<file path="src/rtl/port_io_pkg.sv">
// Shared definitions for the port I/O front end: FSM encoding and default data width.
package port_io_pkg;

    localparam int unsigned WidthDefault = 8;

    typedef enum logic [1:0] {
        StIdle  = 2'd0,
        StDrive = 2'd1,
        StGap   = 2'd2
    } state_e;

endpackage

</file>
<file path="src/rtl/sync_fifo.sv">
// Single-clock FIFO, power-of-two depth, no bypass: a pushed byte appears at head a cycle later.
module sync_fifo
    import port_io_pkg::*;
#(
    parameter int unsigned WIDTH = WidthDefault,
    parameter int unsigned DEPTH = 4
) (
    input  logic                     clk,
    input  logic                     reset,
    input  logic                     push,
    input  logic [WIDTH-1:0]         push_data,
    input  logic                     pop,
    output logic [WIDTH-1:0]         head_data,
    output logic [$clog2(DEPTH):0]   count,
    output logic                     full,
    output logic                     empty
);

    localparam int unsigned PtrW = $clog2(DEPTH);

    logic [WIDTH-1:0] r_mem [DEPTH];
    logic [PtrW-1:0]  r_wr_ptr;
    logic [PtrW-1:0]  r_rd_ptr;
    logic [PtrW:0]    r_count;

    // Storage needs no reset; occupancy tracking below decides what is valid.
    always_ff @(posedge clk) begin
        if (push) begin
            r_mem[r_wr_ptr] <= push_data;
        end
    end

    // Pointers wrap naturally because DEPTH is a power of two.
    always_ff @(posedge clk or negedge reset) begin
        if (!reset) begin
            r_wr_ptr <= '0;
            r_rd_ptr <= '0;
            r_count  <= '0;
        end else begin
            if (push) begin
                r_wr_ptr <= r_wr_ptr + 1'b1;
            end
            if (pop) begin
                r_rd_ptr <= r_rd_ptr + 1'b1;
            end
            case ({push, pop})
                2'b10:   r_count <= r_count + 1'b1;
                2'b01:   r_count <= r_count - 1'b1;
                default: r_count <= r_count;
            endcase
        end
    end

    assign head_data = r_mem[r_rd_ptr];
    assign count     = r_count;
    assign full      = (r_count == (PtrW + 1)'(DEPTH));
    assign empty     = (r_count == '0);

endmodule

</file>
<file path="src/rtl/port_io_ctrl.sv">
// Port I/O front end: round-robin intake of two requesters into a FIFO, replay as
// fixed-length port_write pulses with an idle gap, and change detection on port_out.
module port_io_ctrl
    import port_io_pkg::*;
#(
    parameter int unsigned WIDTH     = WidthDefault,
    parameter int unsigned DEPTH     = 4,
    parameter int unsigned PULSE_LEN = 10,
    parameter int unsigned GAP_LEN   = 4
) (
    input  logic                     clk,
    input  logic                     reset,
    input  logic                     req0_valid,
    input  logic [WIDTH-1:0]         req0_data,
    output logic                     req0_ready,
    input  logic                     req1_valid,
    input  logic [WIDTH-1:0]         req1_data,
    output logic                     req1_ready,
    output logic                     port_write,
    output logic [WIDTH-1:0]         port_in,
    input  logic [WIDTH-1:0]         port_out,
    output logic [WIDTH-1:0]         out_data,
    output logic                     out_valid,
    output logic [$clog2(DEPTH):0]   fifo_count,
    output logic                     busy
);

    localparam int unsigned MaxLen = (PULSE_LEN > GAP_LEN) ? PULSE_LEN : GAP_LEN;
    localparam int unsigned CntW   = (MaxLen > 1) ? $clog2(MaxLen) : 1;
    localparam logic [CntW-1:0] PulseLoad = CntW'(PULSE_LEN - 1);
    localparam logic [CntW-1:0] GapLoad   = CntW'(GAP_LEN - 1);

    logic                   r_prio;
    logic                   w_grant1;
    logic                   w_push;
    logic [WIDTH-1:0]       w_push_data;
    logic                   w_pop;
    logic [WIDTH-1:0]       w_head;
    logic [$clog2(DEPTH):0] w_count;
    logic                   w_full;
    logic                   w_empty;

    state_e                 r_state;
    state_e                 w_state_nxt;
    logic [CntW-1:0]        r_cnt;
    logic [CntW-1:0]        w_cnt_nxt;
    logic                   r_port_write;
    logic                   w_port_write_nxt;
    logic [WIDTH-1:0]       r_port_in;
    logic [WIDTH-1:0]       w_port_in_nxt;
    logic [WIDTH-1:0]       r_out_data;
    logic                   r_out_valid;

    // Arbiter: preferred requester wins if valid, otherwise the other one is granted.
    always_comb begin
        w_grant1    = r_prio ? req1_valid : !req0_valid;
        req0_ready  = !w_full && !w_grant1;
        req1_ready  = !w_full && w_grant1;
        w_push      = (req0_valid && req0_ready) || (req1_valid && req1_ready);
        w_push_data = w_grant1 ? req1_data : req0_data;
    end

    // Priority moves to the requester that was not served; held when nothing is pushed.
    always_ff @(posedge clk or negedge reset) begin
        if (!reset) begin
            r_prio <= 1'b0;
        end else if (w_push) begin
            r_prio <= !w_grant1;
        end
    end

    sync_fifo #(
        .WIDTH (WIDTH),
        .DEPTH (DEPTH)
    ) u_fifo (
        .clk       (clk),
        .reset     (reset),
        .push      (w_push),
        .push_data (w_push_data),
        .pop       (w_pop),
        .head_data (w_head),
        .count     (w_count),
        .full      (w_full),
        .empty     (w_empty)
    );

    // Replay FSM next state: pop only when leaving IDLE so port_in is stable during a pulse.
    always_comb begin
        w_state_nxt      = r_state;
        w_cnt_nxt        = r_cnt;
        w_port_write_nxt = r_port_write;
        w_port_in_nxt    = r_port_in;
        w_pop            = 1'b0;
        unique case (r_state)
            StIdle: begin
                if (!w_empty) begin
                    w_pop            = 1'b1;
                    w_port_in_nxt    = w_head;
                    w_port_write_nxt = 1'b1;
                    w_cnt_nxt        = PulseLoad;
                    w_state_nxt      = StDrive;
                end
            end
            StDrive: begin
                if (r_cnt == '0) begin
                    w_port_write_nxt = 1'b0;
                    w_cnt_nxt        = GapLoad;
                    w_state_nxt      = StGap;
                end else begin
                    w_cnt_nxt = r_cnt - 1'b1;
                end
            end
            StGap: begin
                if (r_cnt == '0) begin
                    w_state_nxt = StIdle;
                end else begin
                    w_cnt_nxt = r_cnt - 1'b1;
                end
            end
            default: begin
                w_state_nxt      = StIdle;
                w_port_write_nxt = 1'b0;
            end
        endcase
    end

    // Replay FSM state and registered port drive.
    always_ff @(posedge clk or negedge reset) begin
        if (!reset) begin
            r_state      <= StIdle;
            r_cnt        <= '0;
            r_port_write <= 1'b0;
            r_port_in    <= '0;
        end else begin
            r_state      <= w_state_nxt;
            r_cnt        <= w_cnt_nxt;
            r_port_write <= w_port_write_nxt;
            r_port_in    <= w_port_in_nxt;
        end
    end

    // Output monitor: register port_out and pulse when the registered value changes.
    always_ff @(posedge clk or negedge reset) begin
        if (!reset) begin
            r_out_data  <= '0;
            r_out_valid <= 1'b0;
        end else begin
            r_out_data  <= port_out;
            r_out_valid <= (port_out != r_out_data);
        end
    end

    assign port_write = r_port_write;
    assign port_in    = r_port_in;
    assign out_data   = r_out_data;
    assign out_valid  = r_out_valid;
    assign fifo_count = w_count;
    assign busy       = (r_state != StIdle) || !w_empty;

endmodule

</file>
<file path="config.mk">
export PLATFORM = ihp-sg13g2
export DESIGN_NAME = port_io_ctrl
export DESIGN_NICKNAME = d
export VERILOG_FILES = /design/src/rtl/port_io_pkg.sv /design/src/rtl/sync_fifo.sv /design/src/rtl/port_io_ctrl.sv
export SDC_FILE = /design/constraint.sdc
export NUM_CORES = 1
export LEC_CHECK = 0
export BUFFER_PORTS_ARGS = -buffer_cell sg13g2_buf_2
export CORE_ASPECT_RATIO = 2
export CORE_MARGIN = 18
export CORE_UTILIZATION = 60
export CTS_CLUSTER_DIAMETER = 120
export DETAILED_ROUTE_END_ITERATION = 8
export PLACE_DENSITY = 0.9
export SETUP_SLACK_MARGIN = 0.15
export SYNTH_ARGS = -nofsm -noshare
export SYNTH_HDL_FRONTEND = slang
export SYNTH_HIERARCHICAL = 1
export SYNTH_SLANG_ARGS = --single-unit
</file>
<file path="constraint.sdc">
create_clock -name clk -period 2.9 [get_ports clk]
set_input_delay 0 -clock clk [delete_from_list [all_inputs] [get_ports clk]]
set_output_delay 0 -clock clk [all_outputs]
set_load 0.02 [all_outputs]
</file>
**Word-level counts from Yosys, hierarchy flattened**

Memories as Yosys holds them, arrays and structs flattened. A register that Yosys moved wholly into a read port is not among the register bits.
Index checks and enable logic that the tools add are counted.

- Add/sub/neg operators: 5
- Equal/unequal tests: 10
- Mux-type cells: 18
- Bitwise operators: 2
- Reductions and logical operators: 21

Operators with widths:

| kind | count |
|---|---|
| 4-bit two-way mux | 3 |
| 4-bit one-hot mux with 3 select lines | 1 |
| 3-bit AND reduction | 3 |
| 8-bit two-way mux | 1 |
| 2-bit inequality test (second input constant) | 4 |
| 8-bit inequality test | 1 |
| 1-bit two-way mux | 7 |
| 2-bit two-way mux | 3 |
| 2-bit one-hot mux with 3 select lines | 1 |
| 3-bit one-hot mux with 2 select lines | 1 |
| 1-bit logical NOT | 5 |
| 2-bit by 1-bit adder with 2-bit output (second input constant) | 2 |
| 2-bit by 1-bit equality test with 1-bit output (second input constant) | 2 |
| 2-bit equality test (second input constant) | 2 |
| 1-bit logical AND | 4 |
| 4-bit logical NOT | 1 |
| 2-bit nonzero test | 2 |
| 4-bit by 1-bit subtractor with 4-bit output (second input constant) | 1 |
| 3-bit by 1-bit adder with 3-bit output (second input constant) | 1 |
| 3-bit equality test (second input constant) | 1 |
| 3-bit logical NOT | 1 |
| 1-bit one-hot mux with 3 select lines | 1 |
| 3-bit nonzero test | 1 |
| 3-bit by 1-bit subtractor with 3-bit output (second input constant) | 1 |
| other kinds (4) | 6 |

- Register bits: 24
- Memory bits (writable): 32
- Input port bits: 28
- Output and inout bits: 24
- Word-level logic and storage cells: 66
- Memories kept: 1

Memory list:

| name | words | width | rd ports | clocked after memory_dff | write ports | RTL line | text |
|---|---|---|---|---|---|---|---|
| u_fifo.r_mem | 4 | 8 | 1 | 1 | 1 | sync_fifo.sv:21 | `logic [WIDTH-1:0] r_mem [DEPTH];` |

**Depth between registers and ports, before layout**

Gate-level depths: netlist of run 1.

- Depth after elaboration: 8
- Depth in mapped cells: 7
- Depth with buffers taken out: 7

**Cells and area by module**

Netlist of run 1, hierarchy kept.

Modules (own cells, without submodules):

| module | times used | cells each | area each (µm²) | sequential area each (µm²) |
|---|---|---|---|---|
| sync_fifo | 1 | 107 | 3099.0 | 1910.6 |
| port_io_ctrl | 1 | 112 | 2228.0 | 1224.7 |

**Worst setup path after synthesis of run 1**

No wires, ideal clock.

- Path type: register to register
- Start point: reg u_fifo.r_count[0], in the netlist u_fifo/count[0]
- End point: mem u_fifo/r_mem[0][0] in the netlist's numbering
- Setup time: 122 ps
- Data arrival time: 1190 ps
- Required time: 2778 ps
- Slack: 1588 ps
- Stages on the path, launching flop included: 8
- Path buffers: 0
- Period minus slack after synthesis: 1312 ps
- Cell sequence: dfrbpq_1 > nor2_1 > and2_1 > or2_1 > inv_1 > inv_4 > nor3_2 > mux2_1

- Longest elaborated chain between the ends: 7
- Elaborated cells on any way between the ends: 9
- Classes of those cells: eq/ne (1); mux (2); reduce/logical (6)

RTL lines:

| what | RTL line | text |
|---|---|---|
| from (decl) | sync_fifo.sv:24 | `logic [PtrW:0] r_count;` |
| from (signal assigned) | sync_fifo.sv:47 | `2'b10: r_count <= r_count + 1'b1;` |
| from (signal assigned) | sync_fifo.sv:48 | `2'b01: r_count <= r_count - 1'b1;` |
| from (signal assigned) | sync_fifo.sv:49 | `default: r_count <= r_count;` |
| 3-bit equality test (*) | sync_fifo.sv:56 | `assign full = (r_count == (PtrW + 1)'(DEPTH));` |
| named net w_full | port_io_ctrl.sv:40 | `logic w_full;` |
| 1-bit logical NOT (*) | port_io_ctrl.sv:57, port_io_ctrl.sv:58 |  |
| 1-bit logical AND (on tied branches) | port_io_ctrl.sv:57, port_io_ctrl.sv:58 |  |
| 1-bit logical AND | port_io_ctrl.sv:59 | `w_push = (req0_valid && req0_ready) \|\| (req1_valid && req1_ready);` |
| 1-bit logical OR (*) | port_io_ctrl.sv:59 |  |
| named net w_push | port_io_ctrl.sv:35 | `logic w_push;` |
| 1-bit two-way mux (*) | sync_fifo.sv:28 | `if (push) begin` |
| 1-bit two-way mux (implied by the code) (*) | sync_fifo.sv:29 | `r_mem[r_wr_ptr] <= push_data;` |
| to (decl) | sync_fifo.sv:21 |  |

Mark *: on every way through the listed nets, which the timed path passes. The rest lies on a longest branch.

**Worst setup path in the final report of run 1**

- Start point: reg u_fifo.r_count[0], in the netlist u_fifo/count[0]
- End point: mem u_fifo/r_mem[3][1] in the netlist's numbering

The elaborated chain is that of the path after synthesis.

==> results.py, run 1 <==
metrics = {
    "status": {
        "status": "finished, violations left",
        "violations": "fanout limit",
    },
    "critical_path": {
        "rr_worst_depth": 6,
        "critPathMaxFanout": 8,
        "critPathRequiredTime_ps": 3100,
        "r2r_start": "u_fifo/count[0]$_DFFE_PN0P_",
        "start_kind": "flip-flop",
        "worstSetupPathType": "reg2reg",
        "endpoint_kind": "flip-flop",
        "r2r_end": "u_fifo/r_mem[3][1]$_DFFE_PP_",
        "arrival_ps": 1810,
        "worst-r2r-setup-slack_ps": 1300,
    },
    "clocking": {
        "clock-sinks": 64,
        "cts_buffers": 17,
        "cts_tree": "built",
        "hold_buffers": 15,
        "cts.reportedPaths.clkPinSlew_ps": 30,
        "post_cts_resized": 0,
        "root_buffer": "buf_4",
        "cts_htree_levels": 4,
        "insertion_delay_ps": 330,
        "cts_buffer_depth": 2,
        "postCtsSetupRepairBufs": 0,
    },
    "synth": {
        "synth_ff_type": "dfrbpq_1",
        "synth_seq_cells": 64,
        "syn_inst": 219,
        "synth_xor_area_share_pct": 4.36,
        "synth-compound-area-share_pct": 2.72,
        "synth_top_area_share_pct": 58.9,
        "netlist_area_mm2": 0.00533,
        "synth_common_cells": "64 x dfrbpq_1, 49 x mux2_1, 12 x xor2_1, 9 x nor2_1",
        "synthDistinctLibCells": 30,
        "synth_top_cell_by_area": "dfrbpq_1",
        "synth_comb_area_leader": "multiplexers",
        "netlist_top_cells_area": "dfrbpq_1 59%, mux2_1 17%, mux4_1 5.7%, xor2_1 3.3%, nor2b_1 1.4%",
        "synth_most_common_cell": "dfrbpq_1",
        "synthSimpleGateAreaFrac_pct": 8.89,
        "synth_warnings": 4,
        "synth_area_per_cell_um2": 24.3,
        "synth.area.mux_share_pct": 22.8,
        "synth-seq-area-share_pct": 58.9,
    },
    "finish": {
        "diodes": 0,
        "fin_util_pct": 75.9,
        "drive_gt1_share_pct": 21.7,
        "layout.nets": 366,
        "area_growth_pct": 24.8,
        "fillers": 354,
        "fin_cells": 336,
    },
    "flow_run": {
        "drv_cap": 0,
    },
    "sta": {
        "timing.final.crit_share_pct": 55.2,
        "period_needed_ps": 1600,
        "drv_slew": 0,
        "hold_violations": 0,
        "rsz0062_at_grt": "no",
        "worstMarginPinSlew_ps": 516,
        "holdWs_ps": 15.9,
        "finalSetupViolations": 0,
        "clock_skew_ps": 4.58,
        "slew_headroom_pct": 79.4,
        "fmax_mhz": 624,
        "drv_fanout": 1,
        "setup_tns_ps": 0,
    },
    "detailed_routing": {
        "wirelength_um": 9040,
        "vias_per_cell": 5.91,
        "drc": 0,
        "ant_nets": 0,
        "dr.first_iter.drc_count": 105,
        "route.vias.total": 1985,
        "dr.pass1.iters": 4,
        "wl_per_cell_um": 26.9,
    },
    "floorplanning": {
        "die_w_um": 103,
        "core_area_mm2": 0.00876,
        "dieArea_mm2": 0.0174,
        "die_y_um": 169,
        "initial_core_util_pct": 60.8,
        "num_rows": 35,
        "pin_count": 52,
        "taps": 0,
    },
    "pwr": {
        "power_frac_comb_pct": 29.8,
        "pwr-share-seq_pct": 52.6,
        "power_switching_uw": 862,
        "p_leak_nw": 184,
        "p_int_mw": 2.79,
        "p_sw_share_pct": 23.6,
        "pwr-share-clk_pct": 17.6,
        "ir_worst_vdd_v": 0.00678,
        "powerDensity_mw_per_mm2": 550,
    },
    "hold_path": {
        "holdPathEnd": "u_fifo/r_mem[0][2]$_DFFE_PP_",
        "hold_path_startpoint": "req1_data[2]",
        "hold_class": "in2reg",
        "min_path_cells": 3,
    },
    "placed_design": {
        "hpwl_um": 6610,
        "port_buffers": 51,
        "place.gp.congestion": 0.488,
        "dpl.cell_count": 304,
    },
    "grt": {
        "grt_pass1_vias": 2071,
        "grt_pass1_wl_um": 14400,
        "grt.total_usage_pct": 7.94,
        "antenna_found_initial": 0,
        "grt_max_degree": 17,
        "grt-ovfl-total": 0,
    },
}
area by class of cell:
cell class	instances	area (µm²)	share of cell area, %
multi-input cells	140	2060	31.1
flip-flops and latches	64	3140	47.1
inverters	6	38.1	0.573
tie cells	32	232	3.49
repair buffers	77	787	11.8
clock buffers	17	392	5.89
flip-flops by register name (all words and copies together), names as in the netlist:
name	flops
port_write	1
out_valid	1
r_prio	1
u_fifo/r_mem	32
r_cnt	4
u_fifo/r_wr_ptr	2
u_fifo/count	3
out_data	8
u_fifo/r_rd_ptr	2
port_in	8
r_state	2
cell families after synthesis:
kind of cell	count (synthesis)
other	1
buffers and inverters	14
xor gates and xnor gates	16
muxes	58
DFF	64
and+or+nand+nor	51
AOI/OAI and AO/OA	15
critical path: stages, from the launching register on:
cell and delay, ps:
dfrbpq_1 240, nor2_1 80, and2_1 130, or2_1 150
inv_1 160, nand3_1 490, mux2_1 230
how the worst max path moves through the flow:
stage / start / end / slack (ps) / depth (start not counted)
finish: u_fifo/count[0]$_DFFE_PN0P_ / u_fifo/r_mem[3][1]$_DFFE_PP_ / 1300 / 6
global route: u_fifo/count[0]$_DFFE_PN0P_ / u_fifo/r_mem[3][4]$_DFFE_PP_ / 1160 / 6
CTS: r_prio$_DFFE_PN0P_ / u_fifo/r_mem[1][7]$_DFFE_PP_ / 1340 / 5
detailed placement: u_fifo/count[0]$_DFFE_PN0P_ / u_fifo/r_mem[3][5]$_DFFE_PP_ / 1370 / 6
global placement: u_fifo/count[0]$_DFFE_PN0P_ / u_fifo/r_mem[3][1]$_DFFE_PP_ / 1410 / 6
floorplan: u_fifo/count[0]$_DFFE_PN0P_ / u_fifo/r_mem[0][0]$_DFFE_PP_ / 1590 / 7
per-layer routing:
layer	GRT usage [%]	vias up	routed length, µm
Metal5	0	-	0
Metal4	0	0	217
Metal3	10.1	33	3160
Metal2	23.6	908	5660
Metal1	-	1044	-
cells in the final DEF, fill, tap and decap left out, types with 5 or more instances in the layout:
cell type      Yosys  final
inv_1              5      5
nor2_1             9      9
dfrbpq_1          64     64
buf_8              1     16
nor2b_1            8      8
mux2_1            49     49
buf_1              3     11
nand2_1            7      7
and2_1             5      5
xor2_1            12     12
buf_2              4     51
o21ai_1            8      8
dlygate4sd3_1      0     15
mux4_1             8      8
tiehi              1     32
power groups by stage:
stage / Clock, mW / Combinational, mW / Sequential (mW)
floorplan: 0 / 0.805 / 1.92
global placement: 0 / 1.03 / 1.92
detailed placement: 0 / 1.06 / 1.93
CTS: 0.655 / 1.09 / 1.92
global route: 0.693 / 1.19 / 1.96
finish: 0.644 / 1.09 / 1.92
per-stage QoR:
step           area (µm²)  power, mW  worst slack (ps)
2_1_floorplan        5550       2.72              1590
3_3_place_gp         6010       2.95              1410
3_5_place_dp         6010       3.00              1370
4_1_cts              6650       3.67              1340
5_1_grt              6650       3.84              1160
6_report             6650       3.65              1300
Note: power is estimated with default switching activity, not from simulation.
==> run 2, diff against run 1 <==
--- a/config.mk
+++ b/config.mk
@@ -8,10 +8,10 @@
 export BUFFER_PORTS_ARGS = -buffer_cell sg13g2_buf_2
 export CORE_ASPECT_RATIO = 2
 export CORE_MARGIN = 18
-export CORE_UTILIZATION = 60
+export CORE_UTILIZATION = 50
 export CTS_CLUSTER_DIAMETER = 120
 export DETAILED_ROUTE_END_ITERATION = 8
-export PLACE_DENSITY = 0.9
+export PLACE_DENSITY = 0.8
 export SETUP_SLACK_MARGIN = 0.15
 export SYNTH_ARGS = -nofsm -noshare
 export SYNTH_HDL_FRONTEND = slang
==> constraint.sdc (replaced) <==
create_clock -name clk -period 1.41 [get_ports clk]
set_input_delay 0 -clock clk [delete_from_list [all_inputs] [get_ports clk]]
set_output_delay 0 -clock clk [all_outputs]
set_load 0.02 [all_outputs]
==> run 2 against run 1 <==
- largest cell class unchanged
- sequential power increased by 110%
- sequential share of layout area down 3.5 points
- count of clock-buffer cells in the layout increased by 15
- wire length shrank 0.86%
- critical path type unchanged
- global-route usage down 1.2 points
- the run still ends with fanout limit unresolved
- sequential cell count stayed put
- non-clock buffer count rose by 5
- clock power grew to 3.8 times the previous value
- combinational power grew 110%
- worst hold slack better by 16 ps
- largest power group unchanged
- maximum frequency grew 35%
==> results.py, run 2 (synthesis gave the netlist of run 1 again) <==
metrics = {
    "placed_design": {
        "dpl.cell_count": 310,
        "hpwl_um": 6830,
        "placed_area_mm2": 0.00607,
        "place.gp.congestion": 0.495,
        "port_buffers": 51,
    },
    "clocking": {
        "cts.reportedPaths.clkPinSlew_ps": 30,
        "insertion_delay_ps": 290,
        "root_buffer": "buf_8",
        "cts_buffers": 17,
        "cts_buffer_depth": 2,
        "cts_htree_levels": 4,
        "cts_tree": "built",
        "clock-sinks": 64,
    },
    "critical_path": {
        "worstSetupPathType": "reg2reg",
        "slowest_delay_ps": 220,
        "r2r_end": "u_fifo/r_mem[2][6]$_DFFE_PP_",
        "crit_chain": "nor2_1, and2_2, or2_1, inv_4, nand3b_1, buf_8, mux2_1",
        "r2r_start": "u_fifo/count[0]$_DFFE_PN0P_",
        "critPathMaxFanout": 7,
        "arrival_ps": 1360,
        "worst-r2r-setup-slack_ps": 220,
        "critPathRequiredTime_ps": 1580,
        "cp_slowest_cell": "dfrbpq_2",
        "rr_worst_depth": 7,
        "start_kind": "flip-flop",
        "endpoint_kind": "flip-flop",
    },
    "sta": {
        "timing.final.crit_share_pct": 84.4,
        "fmax_mhz": 841,
        "slew_headroom_pct": 89.7,
        "worstMarginPinSlew_ps": 259,
        "rsz0062_at_grt": "no",
        "drv_fanout": 1,
        "hold_violations": 0,
        "drv_slew": 0,
        "finalSetupViolations": 0,
        "clock_skew_ps": 6.29,
        "setup_tns_ps": 0,
        "period_needed_ps": 1190,
    },
    "floorplanning": {
        "die_w_um": 109,
        "die_y_um": 182,
        "num_rows": 38,
        "pin_count": 52,
        "taps": 0,
        "dieArea_mm2": 0.0198,
        "core_area_mm2": 0.0104,
        "initial_core_util_pct": 51.2,
    },
    "hold_path": {
        "hold_class": "in2reg",
        "min_path_cells": 3,
        "hold_path_startpoint": "req1_data[7]",
        "holdPathEnd": "u_fifo/r_mem[1][7]$_DFFE_PP_",
    },
    "detailed_routing": {
        "route.vias.total": 1947,
        "wl_per_cell_um": 25.2,
        "dr.first_iter.drc_count": 103,
        "wirelength_um": 8970,
        "drc": 0,
        "dr.pass1.iters": 4,
        "ant_nets": 0,
        "vias_per_cell": 5.47,
    },
    "grt": {
        "grt_pass1_wl_um": 14300,
        "grt_pass1_vias": 2084,
        "grt_max_degree": 17,
        "antenna_found_initial": 0,
        "grt.total_usage_pct": 6.76,
        "grt-ovfl-total": 0,
    },
    "finish": {
        "layout_commonest_cell": "dfrbpq_1",
        "area_growth_pct": 34.8,
        "fin_cells": 356,
        "regMostFlops": "u_fifo/r_mem",
        "fin_area_mm2": 0.00718,
        "drive_gt1_share_pct": 23.3,
        "layout.nets": 371,
        "most-common-layout-cells": "62 x dfrbpq_1, 52 x buf_2, 49 x mux2_1",
        "largest_reg_flops": 32,
        "diodes": 0,
    },
    "flow_run": {
        "drv_cap": 0,
    },
    "pwr": {
        "p_leak_nw": 266,
        "ir_worst_vdd_v": 0.0103,
        "finalPower_mw": 8.73,
        "powerDensity_mw_per_mm2": 1220,
    },
    "status": {
        "status": "finished, violations left",
        "violations": "fanout limit",
    },
}
run 2: what timing repair did:
item	CTS	global route
gates resized for setup	3	4
hold buffers	11	0
pin swaps	1	1
endpoints found under the setup margin	20	32
setup buffers	1	2
hold endpoints to repair	14	0
run 2: layout make-up:
cell class	count	area, µm²
sequential	64	3140
clock buffer	32	858
multi-input combinational	140	2070
tie	32	232
inverter	6	43.5
fill	451	3230
timing repair buffer	82	844
run 2: worst max-delay path by stage:
stage | to | from | cells after the start | slack (ps)
after floorplan | u_fifo/r_mem[0][0]$_DFFE_PP_ | u_fifo/count[1]$_DFFE_PN0P_ | 7 | 180
after global routing | u_fifo/r_mem[2][1]$_DFFE_PP_ | u_fifo/count[0]$_DFFE_PN0P_ | 7 | 140
after detailed placement | u_fifo/r_mem[1][5]$_DFFE_PP_ | u_fifo/count[1]$_DFFE_PN0P_ | 7 | 100
final | u_fifo/r_mem[2][6]$_DFFE_PP_ | u_fifo/count[0]$_DFFE_PN0P_ | 7 | 220
after global placement | u_fifo/r_mem[1][5]$_DFFE_PP_ | u_fifo/count[1]$_DFFE_PN0P_ | 7 | 180
after CTS | u_fifo/r_mem[2][2]$_DFFE_PP_ | u_fifo/count[1]$_DFFE_PN0P_ | 7 | 150
run 2: power by group:
group,total (mW),internal [mW],switching (mW)
registers,3.95,3.59,0.359
logic,2.32,1.36,0.959
clock network,2.46,1.81,0.650
run 2: worst max-delay path, delay by kind of cell (launching register included):
family	cells	cell delay (ps)
simple gates	4	510
mux	1	130
buf+inv	2	210
flops	1	220
run 2: per-layer routing:
layer | global-route usage, % | vias up | wire length (µm)
Metal4 | 0 | 0 | 108
Metal3 | 8.29 | 13 | 3190
Metal2 | 20.4 | 863 | 5670
Metal1 | - | 1071 | -
Metal5 | 0 | - | 0
run 2: per-stage QoR:
stage                     hold WS, ps  setup WS [ps]  util, %
after global routing             22.8            140     69.0
after CTS                        11.1            153     68.7
final                            31.5            221     69.0
after detailed placement          104            102     58.3
after floorplan                  32.2            183        -
after global placement            102            177     58.3
==> run 3, diff against run 2 <==
--- a/config.mk
+++ b/config.mk
@@ -8,10 +8,10 @@
 export BUFFER_PORTS_ARGS = -buffer_cell sg13g2_buf_2
 export CORE_ASPECT_RATIO = 2
 export CORE_MARGIN = 18
-export CORE_UTILIZATION = 50
+export CORE_UTILIZATION = 56
 export CTS_CLUSTER_DIAMETER = 120
 export DETAILED_ROUTE_END_ITERATION = 8
-export PLACE_DENSITY = 0.8
+export PLACE_DENSITY = 0.85
 export SETUP_SLACK_MARGIN = 0.15
 export SYNTH_ARGS = -nofsm -noshare
 export SYNTH_HDL_FRONTEND = slang
==> constraint.sdc (replaced) <==
create_clock -name clk -period 1.25 [get_ports clk]
set_input_delay 0 -clock clk [delete_from_list [all_inputs] [get_ports clk]]
set_output_delay 0 -clock clk [all_outputs]
set_load 0.02 [all_outputs]
==> run 3 against run 2 <==
- the flow still finishes with violations (fanout limit)
- combinational power increased by 22%
- global-route usage increased by 1.3 points
- via count increased by 8.6%
- first-iteration DRC count increased by 12%
- critical path depth unchanged
- wire length increased by 12%
- core utilization increased by 7.5 points
- critical path type unchanged
- largest cell class unchanged
- largest power group unchanged
==> results.py, run 3 (synthesis gave the netlist of run 1 again) <==
metrics = {
    "status": {
        "status": "finished, violations left",
        "violations": "fanout limit",
    },
    "floorplanning": {
        "dieArea_mm2": 0.0183,
        "die_w_um": 105,
        "die_y_um": 174,
        "initial_core_util_pct": 57.0,
        "num_rows": 36,
        "taps": 0,
        "core_area_mm2": 0.00934,
        "pin_count": 52,
    },
    "detailed_routing": {
        "wl_metal2_um": 6360,
        "vias_per_cell": 5.66,
        "dr.pass1.iters": 4,
        "drc": 0,
        "wirelength_um": 10000,
        "routed-wl-metal4_um": 231,
        "wl_per_cell_um": 26.7,
        "route.vias.total": 2115,
        "dr.first_iter.drc_count": 115,
        "ant_nets": 0,
        "wl_metal3_um": 3410,
    },
    "sta": {
        "setup_tns_ps": 0,
        "hold_violations": 0,
        "drv_fanout": 1,
        "rsz0062_at_grt": "yes",
        "clock_skew_ps": 3.12,
        "finalSetupViolations": 0,
        "drv_slew": 0,
        "setup_slack_ps": 185,
        "holdWs_ps": 24.3,
        "slew_headroom_pct": 89.8,
        "worstMarginPinSlew_ps": 256,
        "fmax_mhz": 939,
        "period_needed_ps": 1070,
        "timing.final.crit_share_pct": 85.2,
    },
    "clocking": {
        "cts_htree_levels": 4,
        "root_buffer": "buf_4",
        "cts_buffers": 17,
        "insertion_delay_ps": 330,
        "cts.reportedPaths.clkPinSlew_ps": 30,
        "cts_tree": "built",
        "cts_buffer_depth": 2,
        "clock-sinks": 64,
    },
    "finish": {
        "diodes": 0,
        "area_growth_pct": 34.1,
        "regMostFlops": "u_fifo/r_mem",
        "multi_input_area_mm2": 0.00209,
        "most-common-layout-cells": "61 x dfrbpq_1, 56 x buf_2, 49 x mux2_1",
        "layout_commonest_cell": "dfrbpq_1",
        "layout.nets": 389,
        "seqCellArea_mm2": 0.00314,
        "largest_reg_flops": 32,
        "drive_gt1_share_pct": 25.7,
        "fillers": 349,
    },
    "grt": {
        "grt-ovfl-total": 0,
        "grt_pass1_vias": 2215,
        "antenna_found_initial": 0,
        "grt_pass1_wl_um": 15200,
        "grt.total_usage_pct": 8.04,
        "grt_max_degree": 17,
    },
    "pwr": {
        "p_leak_nw": 203,
        "ir_worst_vdd_v": 0.0187,
        "powerDensity_mw_per_mm2": 1260,
    },
    "hold_path": {
        "hold_class": "in2reg",
        "holdPathEnd": "u_fifo/r_mem[2][2]$_DFFE_PP_",
        "min_path_cells": 3,
        "hold_path_startpoint": "req1_data[2]",
    },
    "placed_design": {
        "hpwl_um": 6880,
        "port_buffers": 51,
        "place.gp.congestion": 0.473,
        "dpl_worst_slack_ps": 99.0,
    },
    "critical_path": {
        "endpoint_kind": "flip-flop",
        "worstSetupPathType": "reg2reg",
        "worst-r2r-setup-slack_ps": 180,
        "r2r_end": "u_fifo/r_mem[2][5]$_DFFE_PP_",
        "arrival_ps": 1280,
        "rr_worst_depth": 7,
        "start_kind": "flip-flop",
        "critPathRequiredTime_ps": 1460,
        "r2r_start": "u_fifo/count[1]$_DFFE_PN0P_",
        "critPathMaxFanout": 8,
    },
    "flow_run": {
        "drv_cap": 0,
    },
}
## run 3: cell types whose count changed in the layout (fill, tap and decap cells not counted), sizes merged
cell	before	now
buf	103	110
dlygate4sd3	11	22
## run 3: area by class of cell
cell class / instances / share of cell area [%]
clock buffers: 32 / 7.01
inverters: 6 / 0.609
multi-input cells: 140 / 29.2
flip-flops and latches: 64 / 44.0
tie cells: 32 / 3.25
repair buffers: 100 / 15.9
## run 3: per-stage QoR
stage / power [mW] / util (%) / instances / cell area, µm²
4_1_cts: 8.94 / 75.5 / 367 / 7050
3_3_place_gp: 7.03 / 66.0 / 310 / 6160
3_5_place_dp: 7.13 / 66.0 / 310 / 6160
6_report: 9.02 / 76.5 / 374 / 7150
2_1_floorplan: 6.34 / - / 250 / 5580
5_1_grt: 9.44 / 76.5 / 374 / 7150
## run 3: timing repair
| action | 4_1_cts | 5_1_grt |
|---|---|---|
| endpoints found under the hold margin | 22 | 1 |
| endpoints found under the setup margin | 23 | 38 |
| resized for setup | 2 | 8 |
| pin swaps | 1 | 3 |
| setup buffers | 4 | 6 |
| hold buffers | 21 | 1 |
## run 3: metal layers
layer	vias to the layer above	share of wire, %	track usage, %
Metal2	966	64	23.5
Metal4	0	2.3	0
Metal5	-	0	0
Metal1	1105	-	-
Metal3	44	34	10.2
## run 3: worst max path at each step
stage                                     start                            to  slack, ps  depth (start not counted)
finish              u_fifo/count[1]$_DFFE_PN0P_  u_fifo/r_mem[2][5]$_DFFE_PP_        180                          7
global route        u_fifo/count[1]$_DFFE_PN0P_  u_fifo/r_mem[3][4]$_DFFE_PP_        130                          7
CTS                 u_fifo/count[2]$_DFFE_PN0P_  u_fifo/r_mem[1][2]$_DFFE_PP_        170                          7
detailed placement  u_fifo/count[0]$_DFFE_PN0P_  u_fifo/r_mem[1][0]$_DFFE_PP_        100                          8
global placement    u_fifo/count[0]$_DFFE_PN0P_  u_fifo/r_mem[1][4]$_DFFE_PP_        130                          8
floorplan           u_fifo/count[0]$_DFFE_PN0P_  u_fifo/r_mem[0][0]$_DFFE_PP_         80                          7
## run 3: power by group
group	switching, mW	internal (mW)	total (mW)
Combinational	1.14	1.70	2.84
Clock	0.600	1.10	1.70
Sequential	0.428	4.05	4.47
## run 3: worst max-delay path, stage by stage (launching register included)
cell	delay, ps
dfrbpq_2	190
nor2_2	40
and2_2	100
or2_1	140
inv_4	70
nand3b_1	140
buf_8	130
mux2_1	140
